`config.mk`:
```
export PLATFORM = ihp-sg13g2
export DESIGN_NAME = stream_pkt_gen_flat
export DESIGN_NICKNAME = d
export VERILOG_FILES = /design/src/rtl/stream_pkt_gen_if.sv /design/src/rtl/stream_pkt_gen.sv /design/src/flat_wrapper.sv
export SDC_FILE = /design/constraint.sdc
export NUM_CORES = 1
export LEC_CHECK = 0
export BUFFER_PORTS_ARGS = -buffer_cell sg13g2_buf_2
export CORE_MARGIN = 17
export CORE_UTILIZATION = 50
export CTS_CLUSTER_SIZE = 5
export DETAILED_ROUTE_END_ITERATION = 10
export GPL_ROUTABILITY_DRIVEN = 0
export GPL_TIMING_DRIVEN = 1
export PLACE_DENSITY = 0.82
export SLEW_MARGIN = 30
export SYNTH_ARGS = -nofsm -noshare
export SYNTH_HDL_FRONTEND = slang
export SYNTH_SLANG_ARGS = --single-unit
```
`constraint.sdc`:
```
create_clock -name clk -period 1.6 [get_ports clk]
set_clock_uncertainty 0.05 [all_clocks]
set_input_delay 0.24 -clock clk [delete_from_list [all_inputs] [get_ports clk]]
set_output_delay 0.24 -clock clk [all_outputs]
set_load 0.01 [all_outputs]
```
`src/rtl/stream_pkt_gen_if.sv`:
```
// Byte-stream valid/ready/last bundle between a packet source (master) and its sink (slave).
interface stream_pkt_gen_if #(
   parameter int DATA_W = 8
);
   logic [DATA_W-1:0] s_data;
   logic              s_valid;
   logic              s_last;
   logic              s_ready;

   modport master (output s_data, output s_valid, output s_last, input s_ready);
   modport slave  (input s_data, input s_valid, input s_last, output s_ready);
endinterface

```
`src/rtl/stream_pkt_gen.sv`:
```
// Packet generator: one packet of incrementing bytes per start, backpressure-aware, counts packets.
// Define PKT_GEN_CHECKSUM_EN to append an XOR checksum beat to every packet.
module stream_pkt_gen #(
   parameter int DATA_W     = 8,
   parameter int LEN_W      = 8,
   parameter int CNT_W      = 16,
   parameter int GAP_CYCLES = 2
) (
   input  logic                clk,
   input  logic                reset,
   input  logic                start,
   input  logic [LEN_W-1:0]    pkt_len,
   input  logic [DATA_W-1:0]   seed,
   stream_pkt_gen_if.master    strm,
   output logic                busy,
   output logic                done,
   output logic [CNT_W-1:0]    pkt_cnt
);

   localparam int GAP_W = (GAP_CYCLES > 1) ? $clog2(GAP_CYCLES) : 1;
   localparam logic [GAP_W-1:0] GAP_LOAD = GAP_W'(GAP_CYCLES > 0 ? GAP_CYCLES - 1 : 0);

`ifdef PKT_GEN_CHECKSUM_EN
   typedef enum logic [1:0] {IDLE, SEND, CSUM, GAP} state_t;
`else
   typedef enum logic [1:0] {IDLE, SEND, GAP} state_t;
`endif

   state_t              state_reg, state_next;
   logic [LEN_W-1:0]    len_reg, len_next;
   logic [LEN_W-1:0]    beat_reg, beat_next;
   logic [DATA_W-1:0]   data_reg, data_next;
   logic                valid_reg, valid_next;
   logic                last_reg, last_next;
   logic                busy_reg, busy_next;
   logic                done_reg, done_next;
   logic [CNT_W-1:0]    cnt_reg, cnt_next;
   logic [GAP_W-1:0]    gap_reg, gap_next;
   logic                xfer;
   logic                finish;
`ifdef PKT_GEN_CHECKSUM_EN
   logic [DATA_W-1:0]   csum_reg, csum_next;
`endif

   assign xfer = valid_reg & strm.s_ready;

   always_comb begin
      state_next = state_reg;
      len_next   = len_reg;
      beat_next  = beat_reg;
      data_next  = data_reg;
      valid_next = valid_reg;
      last_next  = last_reg;
      busy_next  = busy_reg;
      done_next  = 1'b0;
      cnt_next   = cnt_reg;
      gap_next   = gap_reg;
      finish     = 1'b0;
`ifdef PKT_GEN_CHECKSUM_EN
      csum_next  = csum_reg;
`endif
      case (state_reg)
         IDLE: begin
            if (start && (pkt_len != '0)) begin
               state_next = SEND;
               len_next   = pkt_len;
               beat_next  = '0;
               data_next  = seed;
               valid_next = 1'b1;
               busy_next  = 1'b1;
`ifdef PKT_GEN_CHECKSUM_EN
               last_next  = 1'b0;
               csum_next  = '0;
`else
               last_next  = (pkt_len == LEN_W'(1));
`endif
            end
         end
         SEND: begin
            if (xfer) begin
`ifdef PKT_GEN_CHECKSUM_EN
               csum_next = csum_reg ^ data_reg;
`endif
               if (beat_reg == len_reg - LEN_W'(1)) begin
`ifdef PKT_GEN_CHECKSUM_EN
                  // Checksum beat folds in the final data byte being transferred now.
                  state_next = CSUM;
                  data_next  = csum_reg ^ data_reg;
                  last_next  = 1'b1;
`else
                  finish = 1'b1;
`endif
               end else begin
                  beat_next = beat_reg + LEN_W'(1);
                  data_next = data_reg + DATA_W'(1);
`ifdef PKT_GEN_CHECKSUM_EN
                  last_next = 1'b0;
`else
                  last_next = (beat_reg + LEN_W'(1) == len_reg - LEN_W'(1));
`endif
               end
            end
         end
`ifdef PKT_GEN_CHECKSUM_EN
         CSUM: begin
            if (xfer) finish = 1'b1;
         end
`endif
         GAP: begin
            if (gap_reg == '0) begin
               state_next = IDLE;
               busy_next  = 1'b0;
            end else begin
               gap_next = gap_reg - GAP_W'(1);
            end
         end
         default: begin
            state_next = IDLE;
            busy_next  = 1'b0;
            valid_next = 1'b0;
            last_next  = 1'b0;
         end
      endcase

      // Common end-of-packet bookkeeping, shared by the data and checksum paths.
      if (finish) begin
         valid_next = 1'b0;
         last_next  = 1'b0;
         done_next  = 1'b1;
         cnt_next   = cnt_reg + CNT_W'(1);
         if (GAP_CYCLES == 0) begin
            state_next = IDLE;
            busy_next  = 1'b0;
         end else begin
            state_next = GAP;
            gap_next   = GAP_LOAD;
         end
      end
   end

   always_ff @(posedge clk or posedge reset) begin
      if (reset) begin
         state_reg <= IDLE;
         len_reg   <= '0;
         beat_reg  <= '0;
         data_reg  <= '0;
         valid_reg <= 1'b0;
         last_reg  <= 1'b0;
         busy_reg  <= 1'b0;
         done_reg  <= 1'b0;
         cnt_reg   <= '0;
         gap_reg   <= '0;
`ifdef PKT_GEN_CHECKSUM_EN
         csum_reg  <= '0;
`endif
      end else begin
         state_reg <= state_next;
         len_reg   <= len_next;
         beat_reg  <= beat_next;
         data_reg  <= data_next;
         valid_reg <= valid_next;
         last_reg  <= last_next;
         busy_reg  <= busy_next;
         done_reg  <= done_next;
         cnt_reg   <= cnt_next;
         gap_reg   <= gap_next;
`ifdef PKT_GEN_CHECKSUM_EN
         csum_reg  <= csum_next;
`endif
      end
   end

   assign strm.s_data  = data_reg;
   assign strm.s_valid = valid_reg;
   assign strm.s_last  = last_reg;
   assign busy         = busy_reg;
   assign done         = done_reg;
   assign pkt_cnt      = cnt_reg;

endmodule

```
`src/flat_wrapper.sv`:
```
// flat-port wrapper written by rule: the top's interface ports become plain ports
module stream_pkt_gen_flat 
#(
   parameter int DATA_W     = 8,
   parameter int LEN_W      = 8,
   parameter int CNT_W      = 16,
   parameter int GAP_CYCLES = 2
)
  (clk, reset, start, pkt_len, seed, busy, done, pkt_cnt, strm_s_data, strm_s_valid, strm_s_last, strm_s_ready);
  stream_pkt_gen_if #(.DATA_W(DATA_W)) strm_i ();
  input  logic clk;
  input  logic reset;
  input  logic start;
  input  logic [LEN_W-1:0] pkt_len;
  input  logic [DATA_W-1:0] seed;
  output logic busy;
  output logic done;
  output logic [CNT_W-1:0] pkt_cnt;
  output wire logic [$bits(strm_i.s_data)-1:0] strm_s_data;
  output wire logic [$bits(strm_i.s_valid)-1:0] strm_s_valid;
  output wire logic [$bits(strm_i.s_last)-1:0] strm_s_last;
  input wire logic [$bits(strm_i.s_ready)-1:0] strm_s_ready;
  assign strm_s_data = strm_i.s_data;
  assign strm_s_valid = strm_i.s_valid;
  assign strm_s_last = strm_i.s_last;
  assign strm_i.s_ready = strm_s_ready;
  stream_pkt_gen #(.DATA_W(DATA_W), .LEN_W(LEN_W), .CNT_W(CNT_W), .GAP_CYCLES(GAP_CYCLES)) u_core (.clk(clk), .reset(reset), .start(start), .pkt_len(pkt_len), .seed(seed), .strm(strm_i), .busy(busy), .done(done), .pkt_cnt(pkt_cnt));
endmodule
```
# == Word-level counts from Yosys, hierarchy flattened ==
# Index checks and enable logic that the tools add are counted.
# W data, S select, Z words.
# word_totals
inputBits,20
reg_bits,47
out_inout_bits,28
wordCells,74
# op_classes
n_reduce_logical,12
n_eq_ne,16
bitwise,2
mux,29
add_sub_neg,5
# ops
operator,n
$mux W8,6
$pmux W8 S2,2
$add A16 B1 Y16 const B,1
$add A8 B1 Y8 const B,2
$eq A8 B8 Y1,2
$mux W1,14
$ne A2 B1 Y1 const B,5
$eq A8 B1 Y1 const B,1
$reduce_and A4 Y1,2
$reduce_bool A8 Y1,1
$sub A8 B1 Y8 const B,1
$mux W2,3
$ne A3 B1 Y1 const B,2
$pmux W1 S3,2
$pmux W2 S3,1
$reduce_and A3 Y1,2
$ne A2 B2 Y1 const B,2
$reduce_and A2 Y1,2
$reduce_bool A2 Y1,2
$ne A3 B2 Y1 const B,1
$ne A3 B3 Y1 const B,1
$eq A2 B1 Y1 const B,1
$eq A2 B2 Y1 const B,1
$logic_not A2 Y1,1
other kinds (6),6

# == Logic depth before layout (Yosys ltp) ==
# Gate-level depths: netlist (run 1).
# logic_depth
ltp_word,7
depth_mapped,10
ltp_nobuf,7

# == Worst setup path before layout (run 1) ==
# Ideal clock, no wire load.
# synth_path
path_kind,reg2reg
startpoint,register u_core.len_reg[0]
endpoint,register u_core.cnt_reg[8] (netlist: u_core.pkt_cnt[8])
synth_period_minus_slack_ns,1.665
path_buffers,2
slack_ns,-0.065
setup_time_ns,0.124
t_required_ns,1.426
t_arrival_ns,1.492
path_stages_with_launch,10
cell_sequence,dfrbpq_1 buf_16 nor3_2 a21o_1 nand4_1 a21o_2 nor4_2 buf_8 nand3_1 xnor2_1
# synth_between
elab_chain_cells,5
# synth_lines
item,line,text
start: declaration,stream_pkt_gen.sv:30,"logic [LEN_W-1:0] len_reg, len_next;"
start signal: assignment,stream_pkt_gen.sv:158,len_reg <= len_next;
$sub A8 B1 Y8,stream_pkt_gen.sv:84,if (beat_reg == len_reg - LEN_W'(1)) begin
$eq A8 B8 Y1,stream_pkt_gen.sv:84,
$mux W1,stream_pkt_gen.sv:84,
$mux W1,stream_pkt_gen.sv:80,if (xfer) begin
$mux W1,stream_pkt_gen.sv:62,case (state_reg)
end signal: assignment,stream_pkt_gen.sv:165,cnt_reg <= cnt_next;
end: declaration,stream_pkt_gen.sv:37,"logic [CNT_W-1:0] cnt_reg, cnt_next;"
# Every way passes these cells.
# A chain may end at the register's enable or synchronous reset.

# == Worst setup path in the final report (run 1) ==
# layout_path
startpoint,register u_core.len_reg[2]
endpoint,register u_core.data_reg[4] (netlist: u_core.strm.s_data[4])
# layout_between
elab_chain_cells,4
# layout_lines
item,line,text
$sub A8 B1 Y8,stream_pkt_gen.sv:84,
$eq A8 B8 Y1,stream_pkt_gen.sv:84,
$ne A2 B2 Y1 (no source line),-,
$reduce_and A4 Y1 (no source line),-,
end signal: assignment,stream_pkt_gen.sv:160,data_reg <= data_next;
end: declaration,stream_pkt_gen.sv:32,"logic [DATA_W-1:0] data_reg, data_next;"
# Every way passes these cells.

==> results list, run 1 <==
* GRT overflow: 0
- The number of max-fanout violations in the final report is 0.
- Post-CTS clock slew at the launch and capture registers of the worst setup and hold paths: 0.04 ns
- Of all cell types, the one taking the most synthesized area is sg13g2_dfrbpq_1.
* Worst-case register-to-register setup slack: -0.03 ns
- Overall fraction of global-route tracks in use: 7.63%
- Port-buffer cells: 47
* Startpoint types: register
- Final worst hold slack: 0.134 ns
* Initial standard-cell utilization of the core: 51.6%
- From left edge to right edge, the die measures 135 um.
- Critical Path Sink Type: register
- Entering global routing, the biggest net connects 9 pins.
- CORE AREA: 9860 um^2
- In this run the clock root is driven by a sg13g2_buf_4.
- Total Die Area: 18200 um^2
* Top cell type's share of synthesized area: 45.3%
- Power comes to 4.34 mW.
- Routed wire length on Metal4: 490 um
- After detailed routing, the average wire length per cell comes to 23.3 um.
- Of all nets on the critical path, the largest fanout is 8.
* Antenna violations before repair: 0
- The first routing iteration left 158 violations.
- Standard cell area after detailed placement: 5730 um^2
- The synthesized netlist occupies a cell area of 5090 um^2.
- Skew-Pair Late Insertion Delay: 0.23 ns
- Yosys attributes the largest share of cell area to sg13g2_dfrbpq_1 45%, sg13g2_xnor2_1 6.9%, sg13g2_o21ai_1 5.9%.
- Half-perimeter wire length after placement: 7540 um
* Count of pins on the block boundary: 48
- TritonCTS Sinks: 47
- Critical Path Source: u_core.len_reg[2]
- TritonCTS Buffers: 9
* Sequential fraction of the synthesis area: 45.3%
- Final hold viol count: 0
- TritonCTS built the clock tree.
* DR vias: 2529
* H-tree levels: 3
- Total of max-cap violations: 0
* Number of nets produced by synthesis: 333
* Number of pins exceeding their max-slew limit in the final report: 0
* Dpl ws: -0.0429 ns
* Min-delay src: pkt_len[0]
* Relative slew slack: 91.2%
- Worst r2r src: u_core.len_reg[2]
* Total power divided by cell area: 719 nW/um^2
- Signed area change from the synthesized netlist to the final layout: 18.6%
- The number of antenna diodes in the final layout is 0.
- Layout cell share with drive strength beyond 1: 21.6%
- CP Class: register to register
- Final Instance Area: 6030 um^2
- Setup repair after global routing could not meet its margin everywhere.
- At the worst endpoint, the required time is 1.65 ns.
- Mean area per synthesized cell: 16.2 um^2
- Mapped Cells: 313
- The design received a total of 0 well taps at floorplan.
- The final layout contains 437 nets.
* Final period util: 102%
- Setup violations, final: 14
* Path type of the worst min-delay path: input port to register
- Setup slack on the critical path of the routed design comes to -0.0334 ns.
- Detailed-routing wirelength on Metal2: 5230 um
- Dividing the detail-routed via count by the number of cells gives 6.08.
* Global-route wire length before repair: 15800 um
* CTS Buffer Depth: 2
- The detail route stage leaves a number of antenna-violating nets equal to 0.
* DR WL Metal3: 3960 um
- # DRC: 0
- At the worst endpoint, the arrival time is 1.68 ns.
- Synthesis inferred 47 register bits.
* Total number of placement rows: 26
- The via count of the first global-routing pass came to 2590.
- Static timing analysis puts the maximum clock frequency at 612 MHz.
- Worst Tran Pin Value: 0.221 ns
* Height of the die: 135 um
* Detailed Route WL: 9680 um
* Static Leakage: 270 nW
- The worst path in the final design needs a cycle of 1.63 ns, including I/O delays and setup.
* Worst reg2reg path endpoint: u_core.strm.s_data[4]
- The checks that failed: negative setup slack.
- Before antenna repair, the detailed router went through 4 iterations.
* Synthesis Warnings: 1
- IR analysis of the VDD net gives a maximum drop of 10600 uV.
* Outcome: finished, violations left
- Flip-flop count of the largest register after layout: 16
* Worst-case reg-to-reg path depth: 10
- The netlist uses 34 different library cells.
- End point of the critical path: u_core.strm.s_data[4]
[worst min-delay path by stage]
stage                                     to  slack [ns]  cells past startpoint
after floorplan               u_core.gap_reg        0.23                      2
after global placement    u_core.pkt_cnt[15]        0.22                      1
after detailed placement  u_core.pkt_cnt[15]        0.23                      1
after CTS                  u_core.len_reg[0]        0.12                      3
after global routing       u_core.len_reg[0]        0.12                      3
final                      u_core.len_reg[0]        0.13                      3
[cell type report]
type,instances,area [um^2]
fillers,530,3830
multi-input cells,231,2500
flip-flops and latches,47,2310
repair buffers,109,985
clock buffers,9,131
inverters,19,103
clock inverters,1,5.44
[cell usage after synthesis (all sizes together)]
cell / n
dfrbpq: 47
o21ai: 33
nand2: 29
xnor2: 24
inv: 19
buf: 16
a21oi: 15
nor2: 15
nand3: 14
a21o: 13
nor3: 12
a22oi: 9
mux2: 8
nand3b: 8
xor2: 7
and2: 6
nand4: 6
nor4: 6
nand2b: 5
or3: 5
nor2b: 4
or2: 4
a221oi: 3
and3: 3
and4: 2
[per-stage QoR]
stage / instances / TNS (ns) / util (%)
4_1_cts: 412 / 0 / 60.2
5_1_grt: 416 / -3.38 / 61.2
3_3_place_gp: 394 / 0 / 58.1
6_report: 416 / -0.211 / 61.2
3_5_place_dp: 394 / -0.307 / 58.1
2_1_floorplan: 313 / 0 / -
[critical path, cell delays in order, from the launching register on]
cell             delay [ns]
sg13g2_dfrbpq_1        0.19
sg13g2_buf_2           0.11
sg13g2_or3_2           0.17
sg13g2_and2_1          0.08
sg13g2_a221oi_1        0.21
sg13g2_nor4_1          0.11
sg13g2_a221oi_1        0.16
sg13g2_buf_4           0.16
sg13g2_buf_8           0.09
sg13g2_o21ai_1         0.05
sg13g2_a22oi_1         0.10
[cells by family after synthesis]
group / count (synthesis) / synth area share (%)
buffers and inverters: 35 / 6.39
flip-flops: 47 / 45.3
AO/OA/AOI/OAI: 73 / 14.6
multiplexers: 8 / 2.85
XOR/XNOR: 31 / 8.85
AND/OR/NAND/NOR: 119 / 22.0
[power breakdown]
| group | internal, mW | switching (mW) |
|---|---|---|
| registers | 2.02 | 0.215 |
| logic | 0.784 | 0.861 |
| clock network | 0.209 | 0.246 |
| total | 3.02 | 1.32 |
[repair_timing]
item,4_1_cts,5_1_grt
setup buffers,9,5
resized for setup,3,16
hold buffers,0,0
endpoints found under the hold margin,0,0
pin swaps,6,10
gates cloned,0,0
setup endpoints to repair,22,34
[layer usage]
metal | vias up | track usage (%) | part of all wire [%]
Metal1 | 1335 | - | -
Metal2 | 1101 | 20.0 | 54
Metal3 | 93 | 11.2 | 41
Metal4 | 0 | 0.442 | 5.1
Metal5 | - | 0 | 0
[cells in the final DEF (no fill, tap or decap)]
| cell type | instances |
|---|---|
| sg13g2_nor3_2 | 2 |
| sg13g2_nor2_1 | 12 |
| sg13g2_o21ai_1 | 33 |
| sg13g2_nor2b_1 | 3 |
| sg13g2_nand4_1 | 6 |
| sg13g2_nor2_2 | 3 |
| sg13g2_nor3_1 | 10 |
| sg13g2_buf_4 | 13 |
| sg13g2_nand2_1 | 26 |
| sg13g2_nor4_1 | 4 |
| sg13g2_nor4_2 | 2 |
| sg13g2_xor2_1 | 7 |
| sg13g2_a21o_1 | 12 |
| sg13g2_dfrbpq_1 | 45 |
| sg13g2_buf_1 | 46 |
| sg13g2_buf_2 | 55 |
| sg13g2_and2_1 | 6 |
| sg13g2_and3_1 | 3 |
| sg13g2_or2_2 | 1 |
| sg13g2_or3_2 | 3 |
| sg13g2_a21oi_1 | 15 |
| sg13g2_mux2_1 | 8 |
| sg13g2_xnor2_1 | 24 |
| sg13g2_or2_1 | 3 |
| sg13g2_inv_1 | 20 |
| sg13g2_or3_1 | 2 |
| sg13g2_nand3b_1 | 8 |
| sg13g2_nand3_1 | 14 |
| sg13g2_buf_8 | 4 |
| sg13g2_dfrbpq_2 | 2 |
| sg13g2_and4_1 | 2 |
| sg13g2_a21o_2 | 1 |
| sg13g2_nor2b_2 | 1 |
| sg13g2_a22oi_1 | 9 |
| sg13g2_nand2b_1 | 5 |
| sg13g2_nand2_2 | 3 |
| sg13g2_a221oi_1 | 3 |
Note: power is estimated with default switching activity, not from simulation.
==> inputs of run 2 (changes only) <==
- ABC_AREA: unset -> 1
- SKIP_LAST_GASP: unset -> 1
==> results list, run 2 <==
* Outcome: finished, violations left (unchanged)
- Violated checks: negative setup slack (unchanged)
- The total routed wirelength was 8570 um (was 9680 um).
* Highest ir drop seen on vdd: 14400 uV (was 10600 uV)
- Global-route wire length before repair: 14100 um (was 15800 um)
- TritonCTS Sinks: 47 (unchanged)
- Startpoint types: register (unchanged)
- Highest fanout seen on the critical path: 7 (was 8)
- Static Leakage: 246 nW (was 270 nW)
* Routed wire length on Metal4: 186 um (was 490 um)
- The clock latency on the worst-skew pair is 0.23 ns (about the same).
- The mean instance size in the synthesized netlist was 14.2 um^2 (was 16.2 um^2).
- TritonCTS Buffers: 9 (unchanged)
- The hold violation count in the final report is 0 (unchanged).
* Net total in the final layout: 456 (was 437)
- Main area contributors after synthesis: sg13g2_dfrbpq_1 47%, sg13g2_nand2_1 12%, sg13g2_xnor2_1 9.5% (was sg13g2_dfrbpq_1 45%, sg13g2_xnor2_1 6.9%, sg13g2_o21ai_1 5.9%)
* Layout cell share with drive strength beyond 1: 23.0% (was 21.6%)
- The depth of the CTS H-tree is 3 (unchanged).
- DR WL Metal3: 3350 um (was 3960 um)
- Synth top cells by count: 84 x sg13g2_nand2_1, 47 x sg13g2_dfrbpq_1, 44 x sg13g2_inv_1 (was 47 x sg13g2_dfrbpq_1, 33 x sg13g2_o21ai_1, 28 x sg13g2_nand2_1).
- Mapped Cells: 344 (was 313)
* Number of global-route vias before repair: 2385 (was 2590)
- Most frequent standard cell in the layout excluding fill and tap cells: sg13g2_nand2_1 (was sg13g2_buf_2)
- The power density normalized to cell area is 707 nW/um^2 (was 719 nW/um^2).
- The cell family with the largest share of critical-path delay is simple AND/OR/NAND/NOR gates (was compound AO/OA/AOI/OAI gates).
* DR vias: 2389 (was 2529)
- The fraction of the yosys area taken by sequential cells came to 47.0% (was 45.3%).
- The endpoint type of the worst setup path was a register (unchanged).
* Overall fraction of global-route tracks in use: 6.88% (was 7.63%)
* Share of the core filled with cells: 64.0% (was 61.2%)
* TNS Setup: -0.00975 ns (was -0.211 ns)
- Path type of the worst min-delay path: input port to register (unchanged)
* Filler Cells Inserted: 470 (was 530)
- The area enclosed by the die boundary came to 17700 um^2 (was 18200 um^2).
* GRT overflow: 0 (unchanged)
- Flip-flop count of the largest register after layout: 16 (unchanged)
* # DRC: 0 (unchanged)
* RSZ-0062 raised after global routing: true (unchanged)
- The ratio of final minimum period to clock period came to 101% (was 102%).
- The number of max-fanout violations in the final report was 0 (unchanged).
- Fmax achieved: 621 MHz (was 612 MHz)
- Synthesis Warnings: 1 (unchanged)
- The mean routed wirelength per cell is 19.7 um (was 23.3 um).
* Register bit count reported by yosys: 47 (unchanged)
- Number of pins exceeding their max-slew limit in the final report: 0 (unchanged)
* Antenna violations before repair: 0 (unchanged)
* Total design power: 4.21 mW (was 4.34 mW)
- Relative slew slack: 90.8% (was 91.2%)
- Area of the mapped netlist: 4900 um^2 (was 5090 um^2)
* Root Driver: sg13g2_buf_4 (unchanged)
- Worst Tran Pin Value: 0.231 ns (was 0.221 ns)
- The maximum number of pins on one net before global-route repair is 9 (unchanged).
* Highest metal layer used by the detailed router: Metal5 (was Metal4)
- The area growth from synthesis to final layout was 21.4% (was 18.6%).
- The count of maximum capacitance violations came to 0 (unchanged).
* Buf+Inv Stages, Crit Path: 3 (unchanged)
- Antenna fix cells: 0 (unchanged)
- Biggest cell delay along the critical path: 0.20 ns (was 0.21 ns)
- Number of nets produced by synthesis: 364 (was 333)
- Highest-delay cell along the critical path: sg13g2_dfrbpq_2 (was sg13g2_a221oi_1)
- Most common flop cell mapped by yosys: sg13g2_dfrbpq_1 (unchanged)
* Most frequent cell after synthesis: sg13g2_nand2_1 (was sg13g2_dfrbpq_1)
- DRC marker count from the first detailed-route iteration: 132 (was 158)
- Number of routed nets with antenna violations: 0 (unchanged)
- The standard-cell row count came to 25 (was 26).
- The first-pass detailed-route iteration total was 4 (unchanged).
- Final worst hold slack: 0.142 ns (was 0.134 ns)
* Count of pins on the block boundary: 48 (unchanged)
- Multi-input gate area: 2350 um^2 (was 2500 um^2)
* Tapcell Cnt: 0 (unchanged)
- The critical path data arrival time came to 1.66 ns (was 1.68 ns).
- Most frequent cells in the layout: 74 x sg13g2_nand2_1, 51 x sg13g2_buf_2, 44 x sg13g2_inv_1, 43 x sg13g2_dfrbpq_1, 32 x sg13g2_xnor2_1 (was 55 x sg13g2_buf_2, 46 x sg13g2_buf_1, 45 x sg13g2_dfrbpq_1, 33 x sg13g2_o21ai_1, 26 x sg13g2_nand2_1).
- The critical path class is register to register (unchanged).
* Detailed-routing wirelength on Metal2: 5030 um (was 5230 um)
- Sequential standard cell area: 2310 um^2 (about the same)
* Top cell type's share of synthesized area: 47.0% (was 45.3%)
- CORE AREA: 9300 um^2 (was 9860 um^2)
- Required time at the worst-slack endpoint: 1.65 ns (about the same)
- Post-detailed-route via-to-cell ratio: 5.49 (was 6.08)
- The HPWL reported at the end of detailed placement was 6740 um (was 7540 um).
- The TritonCTS clock tree was done (unchanged).
* Height of the die: 133 um (was 135 um)
- The initial cell density of the core was 52.7% (was 51.6%).
- The clock tree buffer depth came to 2 (unchanged).
* Post-CTS clock slew at the launch and capture registers of the worst setup and hold paths: 0.05 ns (was 0.04 ns)
- Worst-path cell chain: nor2_2 -> nand3_1 -> buf_1 -> nand2_1 -> nand2_2 -> xnor2_1 -> nor2_1 -> nand2_1 -> nor2_1 -> nand2_2 -> nand2_2 -> buf_8 -> buf_2 -> nor2_1 -> a21oi_1 (was buf_2 -> or3_2 -> and2_1 -> a221oi_1 -> nor4_1 -> a221oi_1 -> buf_4 -> buf_8 -> o21ai_1 -> a22oi_1)
- Setup ws final: -0.00975 ns (was -0.0334 ns)
- Post-synthesis cell type count: 24 (was 34)
- The time the final worst path needs with I/O delays and setup came to 1.61 ns (was 1.63 ns).
- The die boundary width is 133 um (was 135 um).
* Setup violations, final: 1 (was 14)
- The number of hold buffers added after CTS was 0 (unchanged).
* Cell type contributing the most total cell area after synthesis: sg13g2_dfrbpq_1 (unchanged)
- The number of port buffers is 47 (unchanged).
## run 2: changes by cell type in the layout (fill, tap and decap cells not counted), moves of 9 or more
cell / delta
sg13g2_nor2_1: +10
sg13g2_a21o_1: -9
sg13g2_nand2_1: +48
sg13g2_nand2_2: +10
sg13g2_inv_1: +24
sg13g2_buf_1: -18
## run 2: path summary, 6_finish.rpt
| kind | slack [ns] | endpoint | startpoint | cells after the start |
|---|---|---|---|---|
| min in group asynchronous | 0.30 | u_core.strm.s_data[5] | reset | 2 |
| max in group asynchronous | 0.82 | u_core.busy | reset | 4 |
| worst max-delay path | -0.01 | u_core.strm.s_data[7] | u_core.len_reg[0] | 15 |
| worst min-delay path | 0.14 | u_core.len_reg[0] | pkt_len[0] | 3 |
| worst max register to register | -0.01 | u_core.strm.s_data[7] | u_core.len_reg[0] | 15 |
| worst min register to register | 0.24 | u_core.pkt_cnt[15] | u_core.pkt_cnt[15] | 1 |
## run 2: timing repair
action	in CTS	in global routing
setup buffers	1	9
setup endpoints to repair	5	37
cloned	0	0
resized for setup	5	39
pin swaps	4	17
## run 2: power breakdown
group | internal, mW | switching, mW
Sequential | 1.99 | 0.136
Combinational | 0.753 | 0.872
Clock | 0.209 | 0.248
Total | 2.95 | 1.26
## run 2: cell families (layout without fill, tap and decap cells)
| family | after synthesis | after routing | synth area share [%] |
|---|---|---|---|
| XOR/XNOR | 39 | 39 | 11.6 |
| buffers and inverters | 52 | 143 | 6.55 |
| AO/OA/AOI/OAI | 41 | 41 | 7.85 |
| flip-flops | 47 | 47 | 47.0 |
| AND/OR/NAND/NOR | 165 | 165 | 27.1 |
## run 2: metrics by stage
step | cells | setup slack [ns] | cell area, um^2
after floorplan | 344 | 0.106 | 4900
after global placement | 415 | 0.0623 | 5500
after detailed placement | 415 | -0.00427 | 5500
after CTS | 426 | 0.00419 | 5660
after global routing | 435 | -0.180 | 5950
final | 435 | -0.00975 | 5950
## run 2: cell type report
| cell class | count | share of cell area (%) |
|---|---|---|
| repair buffers | 89 | 15.4 |
| clock buffers | 9 | 2.20 |
| inverters | 44 | 4.05 |
| multi-input cells | 245 | 39.5 |
| flip-flops and latches | 47 | 38.8 |
| clock inverters | 1 | 0.0915 |
## run 2: worst min-delay path, stage by stage
cell and delay, ns:
sg13g2_buf_2 0.07, sg13g2_nand2_1 0.04, sg13g2_o21ai_1 0.04
## run 2: layer usage
| metal | vias up | GRT usage, % |
|---|---|---|
| Metal2 | 1044 | 17.9 |
| Metal3 | 39 | 10.5 |
| Metal1 | 1304 | - |
| Metal4 | 2 | 0.0266 |
| Metal5 | - | 0 |
